[src/rtl/fetch_stage.sv]
`default_nettype none
// ============================================================================
// Module      : fetch_stage
// Description : Instruction-fetch front end. Holds the PC, addresses a
//               zero-latency instruction memory by word index and captures
//               the returned word into the IF/ID pipeline register.
//               Supports decode stall, redirect with IF/ID flush, and a
//               HALT state entered when the PC leaves the memory range.
// Ports       : clk, rst            - clock, synchronous active-high reset
//               stall               - hold PC, IF/ID and fetch_count
//               redirect_valid/pc   - load aligned target PC, flush IF/ID
//               imem_addr/instr     - word index out, instruction word in
//               id_valid/pc/pc_plus4/instr - IF/ID register contents
//               halted              - fetch stopped on out-of-range PC
//               fetch_count         - instructions delivered since reset
// Revision    : 1.0 - initial release
// ============================================================================
module fetch_stage #(
    parameter int          N        = 32,
    parameter int          M        = 256,
    parameter logic [N-1:0] RESET_PC = '0
) (
    input  logic         clk,
    input  logic         rst,
    input  logic         stall,
    input  logic         redirect_valid,
    input  logic [N-1:0] redirect_pc,
    output logic [N-1:0] imem_addr,
    input  logic [N-1:0] imem_instr,
    output logic         id_valid,
    output logic [N-1:0] id_pc,
    output logic [N-1:0] id_pc_plus4,
    output logic [N-1:0] id_instr,
    output logic         halted,
    output logic [N-1:0] fetch_count
);

    localparam logic [N-1:0] C_NOP   = N'(32'h0000_0013);
    localparam logic [N-1:0] C_DEPTH = N'(M);
    localparam logic [N-1:0] C_FOUR  = N'(4);

    typedef enum logic [0:0] {
        S_RUN  = 1'b0,
        S_HALT = 1'b1
    } state_t;

    state_t       r_state;
    logic [N-1:0] r_pc;
    logic         r_id_valid;
    logic [N-1:0] r_id_pc;
    logic [N-1:0] r_id_pc_plus4;
    logic [N-1:0] r_id_instr;
    logic         r_halted;
    logic [N-1:0] r_fetch_count;

    state_t       w_state_nxt;
    logic [N-1:0] w_pc_nxt;
    logic         w_id_valid_nxt;
    logic [N-1:0] w_id_pc_nxt;
    logic [N-1:0] w_id_pc_plus4_nxt;
    logic [N-1:0] w_id_instr_nxt;
    logic [N-1:0] w_fetch_count_nxt;
    logic [N-1:0] w_word_idx;
    logic [N-1:0] w_redirect_aligned;
    logic [N-1:0] w_pc_plus4;
    logic         w_in_range;

    assign w_word_idx         = {2'b00, r_pc[N-1:2]};
    assign w_redirect_aligned = {redirect_pc[N-1:2], 2'b00};
    assign w_pc_plus4         = r_pc + C_FOUR;
    assign w_in_range         = (w_word_idx < C_DEPTH);

    // Next-state and next-register values; every target defaults to hold.
    always_comb begin
        w_state_nxt       = r_state;
        w_pc_nxt          = r_pc;
        w_id_valid_nxt    = r_id_valid;
        w_id_pc_nxt       = r_id_pc;
        w_id_pc_plus4_nxt = r_id_pc_plus4;
        w_id_instr_nxt    = r_id_instr;
        w_fetch_count_nxt = r_fetch_count;

        case (r_state)
            S_RUN: begin
                if (redirect_valid) begin
                    // Redirect wins over stall; id_pc/id_pc_plus4 keep their
                    // last values, only the valid flag and word are flushed.
                    w_pc_nxt       = w_redirect_aligned;
                    w_id_valid_nxt = 1'b0;
                    w_id_instr_nxt = C_NOP;
                end else if (stall) begin
                    // hold everything
                end else if (!w_in_range) begin
                    w_state_nxt    = S_HALT;
                    w_id_valid_nxt = 1'b0;
                    w_id_instr_nxt = C_NOP;
                end else begin
                    w_id_valid_nxt    = 1'b1;
                    w_id_pc_nxt       = r_pc;
                    w_id_pc_plus4_nxt = w_pc_plus4;
                    w_id_instr_nxt    = imem_instr;
                    w_pc_nxt          = w_pc_plus4;
                    w_fetch_count_nxt = r_fetch_count + 1'b1;
                end
            end
            S_HALT: begin
                // IF/ID is already flushed on HALT entry; only a redirect
                // restarts fetch. An out-of-range target re-halts next cycle.
                if (redirect_valid) begin
                    w_pc_nxt    = w_redirect_aligned;
                    w_state_nxt = S_RUN;
                end
            end
            default: begin
                w_state_nxt = S_RUN;
            end
        endcase
    end

    always_ff @(posedge clk) begin
        if (rst) begin
            r_state       <= S_RUN;
            r_pc          <= RESET_PC;
            r_id_valid    <= 1'b0;
            r_id_pc       <= '0;
            r_id_pc_plus4 <= '0;
            r_id_instr    <= C_NOP;
            r_halted      <= 1'b0;
            r_fetch_count <= '0;
        end else begin
            r_state       <= w_state_nxt;
            r_pc          <= w_pc_nxt;
            r_id_valid    <= w_id_valid_nxt;
            r_id_pc       <= w_id_pc_nxt;
            r_id_pc_plus4 <= w_id_pc_plus4_nxt;
            r_id_instr    <= w_id_instr_nxt;
            r_halted      <= (w_state_nxt == S_HALT);
            r_fetch_count <= w_fetch_count_nxt;
        end
    end

    assign imem_addr   = w_word_idx;
    assign id_valid    = r_id_valid;
    assign id_pc       = r_id_pc;
    assign id_pc_plus4 = r_id_pc_plus4;
    assign id_instr    = r_id_instr;
    assign halted      = r_halted;
    assign fetch_count = r_fetch_count;

endmodule
`default_nettype wire

[config.mk]
export PLATFORM = ihp-sg13g2
export DESIGN_NAME = fetch_stage
export DESIGN_NICKNAME = d
export VERILOG_FILES = /design/src/rtl/fetch_stage.sv
export SDC_FILE = /design/constraint.sdc
export NUM_CORES = 1
export LEC_CHECK = 0
export ABC_AREA = 1
export BUFFER_PORTS_ARGS = -buffer_cell sg13g2_buf_4
export CAP_MARGIN = 20
export CORE_MARGIN = 35
export CORE_UTILIZATION = 50
export CTS_CLUSTER_SIZE = 5
export DETAILED_ROUTE_END_ITERATION = 8
export PLACE_DENSITY_LB_ADDON = 0.12
export SLEW_MARGIN = 20
export SYNTH_ARGS = -nofsm -noshare
export SYNTH_HDL_FRONTEND = slang
export SYNTH_SLANG_ARGS = --single-unit
[constraint.sdc]
create_clock -name clk -period 3.3 [get_ports clk]
set_clock_uncertainty 0.2 [all_clocks]
set_input_delay 0.825 -clock clk [delete_from_list [all_inputs] [get_ports clk]]
set_output_delay 0.825 -clock clk [all_outputs]
set_load 0.005 [all_outputs]
==> flow_summary.yaml, run 1 <==
timing:
  relSlewSlack_pct: 89.2
  drv_fanout: 1
  finalSetupViolCount: 0
  fin_crit_ps: 2720
  drv_slew: 0
  setup_ws_ps: 582
  hold_viol_final: 0
  rsz0062_at_grt: "no"
  tns_ps: 0
  layout_worst_path_cycle_share_pct: 82.4
  max_freq_mhz: 368
  tightest_slew_ps: 272
clock_tree:
  cts_made_buffers: 49
  cts_htree_levels: 5
  cts_tree: "done"
  post_cts.repair.setup_buffers: 0
  cts_root_buffer: "buf_8"
  clkLatencyLatePin_ps: 370
  cts.sinks: 156
  cts.path.max_buffers: 3
  post_cts_resized: 0
  hold_buffers: 0
  path_clk_slew_ps: 30
setup_path:
  cp_max_fo: 6
  crit_path_start_kind: "register"
  cp_num_buf_inv: 0
  critical-path-top-delay-family: "simple AND/OR/NAND/NOR gates"
  slowest_delay_ps: 260
  cp.required_ps: 3350
  slowest_stage: "dfrbpq_1"
  path_cells: "nand2_1, nor3_1, nand4_1, nor3_1, nand4_1, nor3_1, nand3_1, nor3_2, nand3_1, nor3_1, nand2_1, nand2_1, nand3_1, nand2_1, a21oi_1"
  end_kind: "register"
  critPathKind: "register to register"
  critPathArrivalTime_ps: 2770
grt:
  track_usage_pct: 7.98
  grt_first_pass_wirelength_mm: 47.8
  antenna_found_initial: 0
  grt_overflow_total: 0
  grt_start_max_net_pins: 17
  grt_pass1_vias: 6448
drt:
  vias: 6185
  first_pass_iters: 4
  wl_mm: 32.5
  dr_wl_metal4_um: 681
  antenna_left: 0
  via_per_inst: 5.18
  post_drt_wl_per_cell_um: 27.2
  metal2Wirelength_mm: 17.2
  top_layer: "Metal4"
  drc_errors: 0
  wl_metal3_mm: 14.6
  first_iter_violations: 293
power:
  powerDensity_mw_per_mm2: 261
  fin_total_pwr_mw: 4.91
  leakagePower_nw: 516
  vdd_drop_max_uv: 2620
logic_synthesis:
  synth_cell_types: 31
  synth_top_cells_by_count: "dfrbpq_1, nor2_1, nand2_1"
  yosys.area.top_type: "dfrbpq_1"
  synth_top_area_share_pct: 59.4
  synth-seq-area-share_pct: 59.4
  synth_most_common_cell: "dfrbpq_1"
  syn_avg_cell_area_um2: 17.2
  synth.cell_area_mm2: 0.0129
  syn_inst: 750
  yosys_register_bits: 156
  ys_warn_count: 1
  ys.flop_type: "dfrbpq_1"
  synth_area_leaders: "dfrbpq_1, nor2_1, a21oi_1"
run_status:
  violations: "max-fanout violations"
  status: "finished with violations"
place:
  routabilityCongestion: 0.575
  place_inst: 1140
  io_buffers: 221
  place_ws_ps: 368
  post-dp-hpwl_mm: 26.9
floorplanning:
  core_mm2: 0.0248
  taps: 0
  die_y_um: 230
  ios: 230
  die_area_mm2: 0.0531
  core.rowCount: 41
  die_w_um: 230
  start_util_pct: 51.8
cells_and_area:
  insertedDiodeCount: 0
  fin_cells: 1193
  fin_nets: 1259
  fill_cells: 1115
  multi_input_area_mm2: 0.00451
  area_growth_pct: 46.2
  drive_above_1_share_pct: 24.2
  seqCellArea_mm2: 0.00764
hold_path:
  min_path_type: "register to register"
job:
  cap_violations: 0
## layer usage
layer / global-route usage (%) / up-vias
Metal2: 19.3 / 2728
Metal5: 0 / -
Metal3: 13.2 / 86
Metal1: - / 3371
Metal4: 0 / 0
## placed cells by master, fill, tap and decap left out, drive strengths merged, types with 6 or more instances in the layout
cell      n
dfrbpq  156
tiehi   156
nand2    83
nand4    11
nor4      6
tielo     6
a22oi    30
a21oi    66
buf     330
a21o     10
nand3    11
xnor2    10
nor2b    11
and3     46
nand2b    8
nor2     87
inv      65
o21ai    44
nor3     49
## where the power goes
part	switching [mW]	internal, mW
combinational	0.121	0.104
clock	0.622	1.44
sequential	0.0260	2.59
## sequential cells by signal, indices dropped and copies added (netlist names)
name and flops:
halted 1, r_pc 30, id_instr 32, id_pc 30, id_pc_plus4 30, fetch_count 32, id_valid 1
## stage by stage
step	hold WS (ps)	cell area [um2]	util (%)
5_1_grt	93.9	18800	75.8
4_1_cts	86.1	18800	75.8
3_5_place_dp	77.7	17300	69.6
3_3_place_gp	76.3	17300	69.6
2_1_floorplan	72.6	14000	-
6_report	82.3	18800	75.8
## worst reg2reg max path: cells and delay by family, from the launching register on
kind	cells	stage delay, ps
and+or+nand+nor	14	2100
DFF	1	260
AOI/OAI and AO/OA	1	50
## worst paths after layout
kind	slack (ps)	start	endpoint	cells after the start
min	80	id_pc[16]	id_pc[16]	1
max	580	r_pc[3]	r_pc[30]	15
max reg2reg	580	r_pc[3]	r_pc[30]	15
min reg2reg	80	id_pc[16]	id_pc[16]	1
## cell families after synthesis
| logic type | synth area share [%] |
|---|---|
| buffers and inverters | 5.54 |
| flip-flops | 59.4 |
| other | 0.113 |
| AND/OR/NAND/NOR | 22.1 |
| AO/OA/AOI/OAI | 11.5 |
| XOR/XNOR | 1.35 |
## layout make-up
type                       instances  share of cell area [%]
clock buffer                      49                    7.99
clock inverter                     4                   0.116
inverter                          61                    1.78
multi-input combinational        480                    23.9
sequential                       156                    40.6
tie                              162                    6.24
timing repair buffer             281                    19.4
Note: power is estimated with default switching activity, not from simulation.
==> run 2: changes to the inputs <==
==> constraint.sdc (replaced) <==
create_clock -name clk -period 2.7 [get_ports clk]
set_clock_uncertainty 0.2 [all_clocks]
set_input_delay 0.675 -clock clk [delete_from_list [all_inputs] [get_ports clk]]
set_output_delay 0.675 -clock clk [all_outputs]
set_load 0.005 [all_outputs]
==> run 2 against run 1 <==
The flow still finishes with violations (max-fanout violations). First-iteration DRC count down 9.9%. Clock power up 22%. Flip-flop and latch count unchanged. Global-route usage up 0.13 points. Wire length up 1.3%. Die area unchanged. Critical path type unchanged. Critical path depth up 1. Largest cell class unchanged.
==> flow_summary.yaml, run 2 (synthesis gave the netlist of run 1 again) <==
timing:
  relSlewSlack_pct: 89.0
  setup_ws_ps: 188
  drv_slew: 0
  rsz0062_at_grt: "no"
  tns_ps: 0
  max_freq_mhz: 398
  fin_crit_ps: 2510
  drv_fanout: 1
  whs_ps: 81.1
  finalSetupViolCount: 0
  tightest_slew_ps: 276
  hold_viol_final: 0
  layout_worst_path_cycle_share_pct: 93.0
setup_path:
  slowest_delay_ps: 230
  cp_max_fo: 5
  critPathArrivalTime_ps: 2550
  startpoint: "r_pc[4]"
  crit_path_start_kind: "register"
  slowest_stage: "dfrbpq_1"
  path_cells: "nand3_1, nor3_2, nand4_1, nor3_2, nand4_1, buf_2, nor3_2, nand4_1, nor3_1, buf_1, nand4_1, nand2_1, nand2_1, nand2_1, nand2_1, a21oi_1"
  rrSetupSlack_ps: 190
  critPathKind: "register to register"
  timing.rr.start: "r_pc[4]"
  end_kind: "register"
  cp.required_ps: 2740
drt:
  first_pass_iters: 4
  wl_mm: 32.9
  dr_wl_metal4_um: 512
  post_drt_wl_per_cell_um: 27.2
  via_per_inst: 5.15
  wl_metal3_mm: 14.8
  first_iter_violations: 264
  drc_errors: 0
  metal2Wirelength_mm: 17.6
  top_layer: "Metal4"
  vias: 6244
  antenna_left: 0
power:
  leakagePower_nw: 511
  fin_total_pwr_mw: 6.01
  powerDensity_mw_per_mm2: 316
  vdd_drop_max_uv: 5770
hold_path:
  worstHoldStart: "id_pc[24]"
  min_path_type: "register to register"
place:
  io_buffers: 221
  place_ws_ps: 77.6
  post-dp-hpwl_mm: 27.4
  placed_cell_area_mm2: 0.0174
  routabilityCongestion: 0.574
  place_inst: 1156
floorplanning:
  ios: 230
  die_w_um: 230
  die_area_mm2: 0.0531
  core_mm2: 0.0248
  taps: 0
  die_y_um: 230
  core.rowCount: 41
  start_util_pct: 51.8
cells_and_area:
  fin_area_mm2: 0.0190
  area_growth_pct: 47.4
  finish.utilization_pct: 76.4
  drive_above_1_share_pct: 24.2
  fin_nets: 1278
  mostFrequentLayoutCell: "buf_4"
  mostFrequentLayoutCells: "buf_4, dfrbpq_1, tiehi"
  insertedDiodeCount: 0
  fin_cells: 1212
grt:
  antenna_found_initial: 0
  grt_first_pass_wirelength_mm: 48.8
  grt_start_max_net_pins: 17
  track_usage_pct: 8.10
  grt_overflow_total: 0
  grt_pass1_vias: 6556
clock_tree:
  cts.path.max_buffers: 3
  cts_made_buffers: 49
  hold_buffers: 0
  cts_root_buffer: "buf_8"
  cts_htree_levels: 5
  cts_tree: "done"
  cts.sinks: 156
  clkLatencyLatePin_ps: 370
  path_clk_slew_ps: 20
run_status:
  violations: "max-fanout violations"
  status: "finished with violations"
job:
  cap_violations: 0
[run 2: changes by cell type in the layout (fill, tap and decap cells not counted), sizes merged]
cell | previous run | this run
buf | 330 | 349
[run 2: path summary, 6_finish.rpt]
check	to	cells past startpoint
max	r_pc[29]	16
min	id_pc[24]	1
max reg2reg	r_pc[29]	16
min reg2reg	id_pc[24]	1
[run 2: worst max-delay path, delay by kind of cell (launching register included)]
family | cells | cell delay (ps)
AO/OA/AOI/OAI | 1 | 60
flip-flops | 1 | 230
buffers and inverters | 2 | 250
AND/OR/NAND/NOR | 13 | 1650
[run 2: repair_timing]
item | 4_1_cts | 5_1_grt
setup buffers | 0 | 3
setup endpoints to repair | 0 | 5
gates resized for setup | 0 | 2
[run 2: layout make-up]
type	count	area, um2
sequential	156	7640
fill	1095	5860
multi-input combinational	480	4520
timing repair buffer	300	3780
clock buffer	49	1500
tie	162	1180
inverter	61	336
clock inverter	4	21.8
[run 2: metal layers]
metal / track usage (%) / up-vias
Metal5: 0 / -
Metal4: 0 / 0
Metal3: 13.4 / 102
Metal2: 19.6 / 2730
Metal1: - / 3412
[run 2: report_power, final]
| group | internal, mW | switching (mW) | total [mW] |
|---|---|---|---|
| Sequential | 3.17 | 0.0292 | 3.20 |
| Clock | 1.76 | 0.765 | 2.52 |
| Combinational | 0.129 | 0.154 | 0.283 |
| Total | 5.06 | 0.948 | 6.01 |
==> run 3: changes to the inputs <==
--- a/config.mk
+++ b/config.mk
@@ -9,9 +9,10 @@
 export BUFFER_PORTS_ARGS = -buffer_cell sg13g2_buf_4
 export CAP_MARGIN = 20
 export CORE_MARGIN = 35
-export CORE_UTILIZATION = 50
+export CORE_UTILIZATION = 47
 export CTS_CLUSTER_SIZE = 5
 export DETAILED_ROUTE_END_ITERATION = 8
+export MAX_ROUTING_LAYER = Metal4
 export PLACE_DENSITY_LB_ADDON = 0.12
 export SLEW_MARGIN = 20
 export SYNTH_ARGS = -nofsm -noshare
==> constraint.sdc (replaced) <==
create_clock -name clk -period 2.31 [get_ports clk]
set_clock_uncertainty 0.2 [all_clocks]
set_input_delay 0.5775 -clock clk [delete_from_list [all_inputs] [get_ports clk]]
set_output_delay 0.5775 -clock clk [all_outputs]
set_load 0.005 [all_outputs]
==> run 3 against run 2 <==
Clock power increased by 17%. Non-clock buffer count increased by 65. Core utilization decreased by 3.4 points. Clock-buffer cell count unchanged. The run still ends with max-fanout violations unresolved. Final area increased by 3.2%. Sequential share of layout area decreased by 1.2 points. Highest routed layer unchanged.
==> flow_summary.yaml, run 3 (synthesis gave the netlist of run 1 again) <==
power:
  p_clk_share_pct: 41.8
  powerDensity_mw_per_mm2: 360
  switching_share_pct: 15.9
  leakagePower_nw: 597
  vdd_drop_max_uv: 8110
  combPwrFrac_pct: 5.3
  p_switching_mw: 1.12
  p_seq_share_pct: 52.8
  internal_power_mw: 5.93
setup_path:
  slowest_delay_ps: 190
  r2r_end: "fetch_count[27]"
  path_cells: "nor4_2, nand4_1, nor2b_2, nand2_2, nor2_2, nand2_2, nor2_2, nand2_2, nor3_2, nand2_2, nor2_2, nand2_2, nor3_2, nand2_2, nor2_2, inv_2, o21ai_1, a21oi_1"
  crit_path_start_kind: "register"
  slowest_stage: "dfrbpq_1"
  critPathArrivalTime_ps: 2270
  critPathKind: "register to register"
  crit_top_cell: "nand2_2"
  cp.required_ps: 2360
  rr_worst_depth: 18
  startpoint: "r_pc[10]"
  end_kind: "register"
  rrSetupSlack_ps: 90
  timing.rr.start: "r_pc[10]"
  cp_max_fo: 5
hold_path:
  worstHoldStart: "id_pc_plus4[18]"
  min_path_type: "register to register"
  min_to: "id_pc_plus4[18]"
  holdPathStages: 1
clock_tree:
  cts.path.max_buffers: 3
  path_clk_slew_ps: 30
  cts.sinks: 156
  cts_tree: "done"
  clkLatencyLatePin_ps: 370
  hold_buffers: 0
  cts_htree_levels: 5
  cts_root_buffer: "buf_8"
  cts_made_buffers: 49
timing:
  hold_viol_final: 0
  layout_worst_path_cycle_share_pct: 96.1
  setup_ws_ps: 91.0
  tightest_slew_ps: 265
  relSlewSlack_pct: 89.4
  whs_ps: 83.9
  drv_fanout: 1
  fin_crit_ps: 2220
  drv_slew: 0
  finalSetupViolCount: 0
  max_freq_mhz: 451
  tns_ps: 0
  rsz0062_at_grt: "yes"
drt:
  first_pass_iters: 4
  drc_errors: 0
  vias: 6430
  antenna_left: 0
  wl_mm: 34.2
  wl_metal3_mm: 14.7
  first_iter_violations: 322
  metal2Wirelength_mm: 18.8
  via_per_inst: 5.04
  dr_wl_metal4_um: 658
  post_drt_wl_per_cell_um: 26.8
place:
  io_buffers: 221
  routabilityCongestion: 0.704
  post-dp-hpwl_mm: 28.0
  place_ws_ps: -68.7
  placed_cell_area_mm2: 0.0178
cells_and_area:
  fin_area_mm2: 0.0196
  fill_cells: 1252
  mostFrequentLayoutCell: "buf_4"
  fin_nets: 1343
  area_growth_pct: 52.1
  finish.utilization_pct: 73.0
  drive_above_1_share_pct: 25.1
  mostFrequentLayoutCells: "buf_4, tiehi, dfrbpq_1"
  insertedDiodeCount: 0
floorplanning:
  ios: 230
  die_w_um: 236
  core_mm2: 0.0268
  core.rowCount: 43
  die_y_um: 236
  start_util_pct: 48.0
  taps: 0
  die_area_mm2: 0.0555
grt:
  grt_pass1_vias: 6577
  antenna_found_initial: 0
  grt_overflow_total: 0
  grt_start_max_net_pins: 17
  track_usage_pct: 11.1
  grt_first_pass_wirelength_mm: 49.3
run_status:
  violations: "max-fanout violations"
  status: "finished with violations"
job:
  cap_violations: 0
[run 3: area by class of cell]
class | count | area, um2 | area share (%)
sequential | 156 | 7650 | 39.1
multi-input combinational | 480 | 4610 | 23.5
timing repair buffer | 365 | 4270 | 21.8
clock buffer | 49 | 1500 | 7.68
tie | 162 | 1180 | 6.00
inverter | 61 | 352 | 1.80
clock inverter | 4 | 21.8 | 0.111
[run 3: worst max-delay path by stage]
stage               cells past startpoint               to
global route                           16         r_pc[30]
floorplan                              18  fetch_count[27]
global placement                       18  fetch_count[27]
CTS                                    16         r_pc[30]
finish                                 18  fetch_count[27]
detailed placement                     17  fetch_count[30]
[run 3: critical path: cells and delay by family (launching register included)]
kind                   cells  cell delay (ps)
AO/OA/AOI/OAI              2              150
flip-flops                 1              190
AND/OR/NAND/NOR           15             1490
buffers and inverters      1               70
[run 3: metrics by stage]
step                power, mW  std cells
CTS                      7.07       1263
global route             7.25       1277
finish                   7.05       1277
global placement         4.11       1209
floorplan                3.92        910
detailed placement       4.12       1209
[run 3: power groups by stage]
stage	registers, mW	clock network (mW)	logic (mW)
2_1_floorplan	3.76	0	0.163
3_3_place_gp	3.75	0	0.361
3_5_place_dp	3.75	0	0.366
4_1_cts	3.72	2.98	0.370
5_1_grt	3.73	3.11	0.420
6_report	3.72	2.95	0.376
[run 3: repair_timing]
item                                    4_1_cts  5_1_grt
endpoints found under the setup margin        4       41
gates resized for setup                       4       20
pin swaps                                     4       24
setup buffers                                 1       14
[run 3: routing by layer]
metal   global-route usage, %  share of wire, %
Metal2                   20.5                55
Metal5                      -                 0
Metal3                   12.5                43
Metal4                      0               1.9
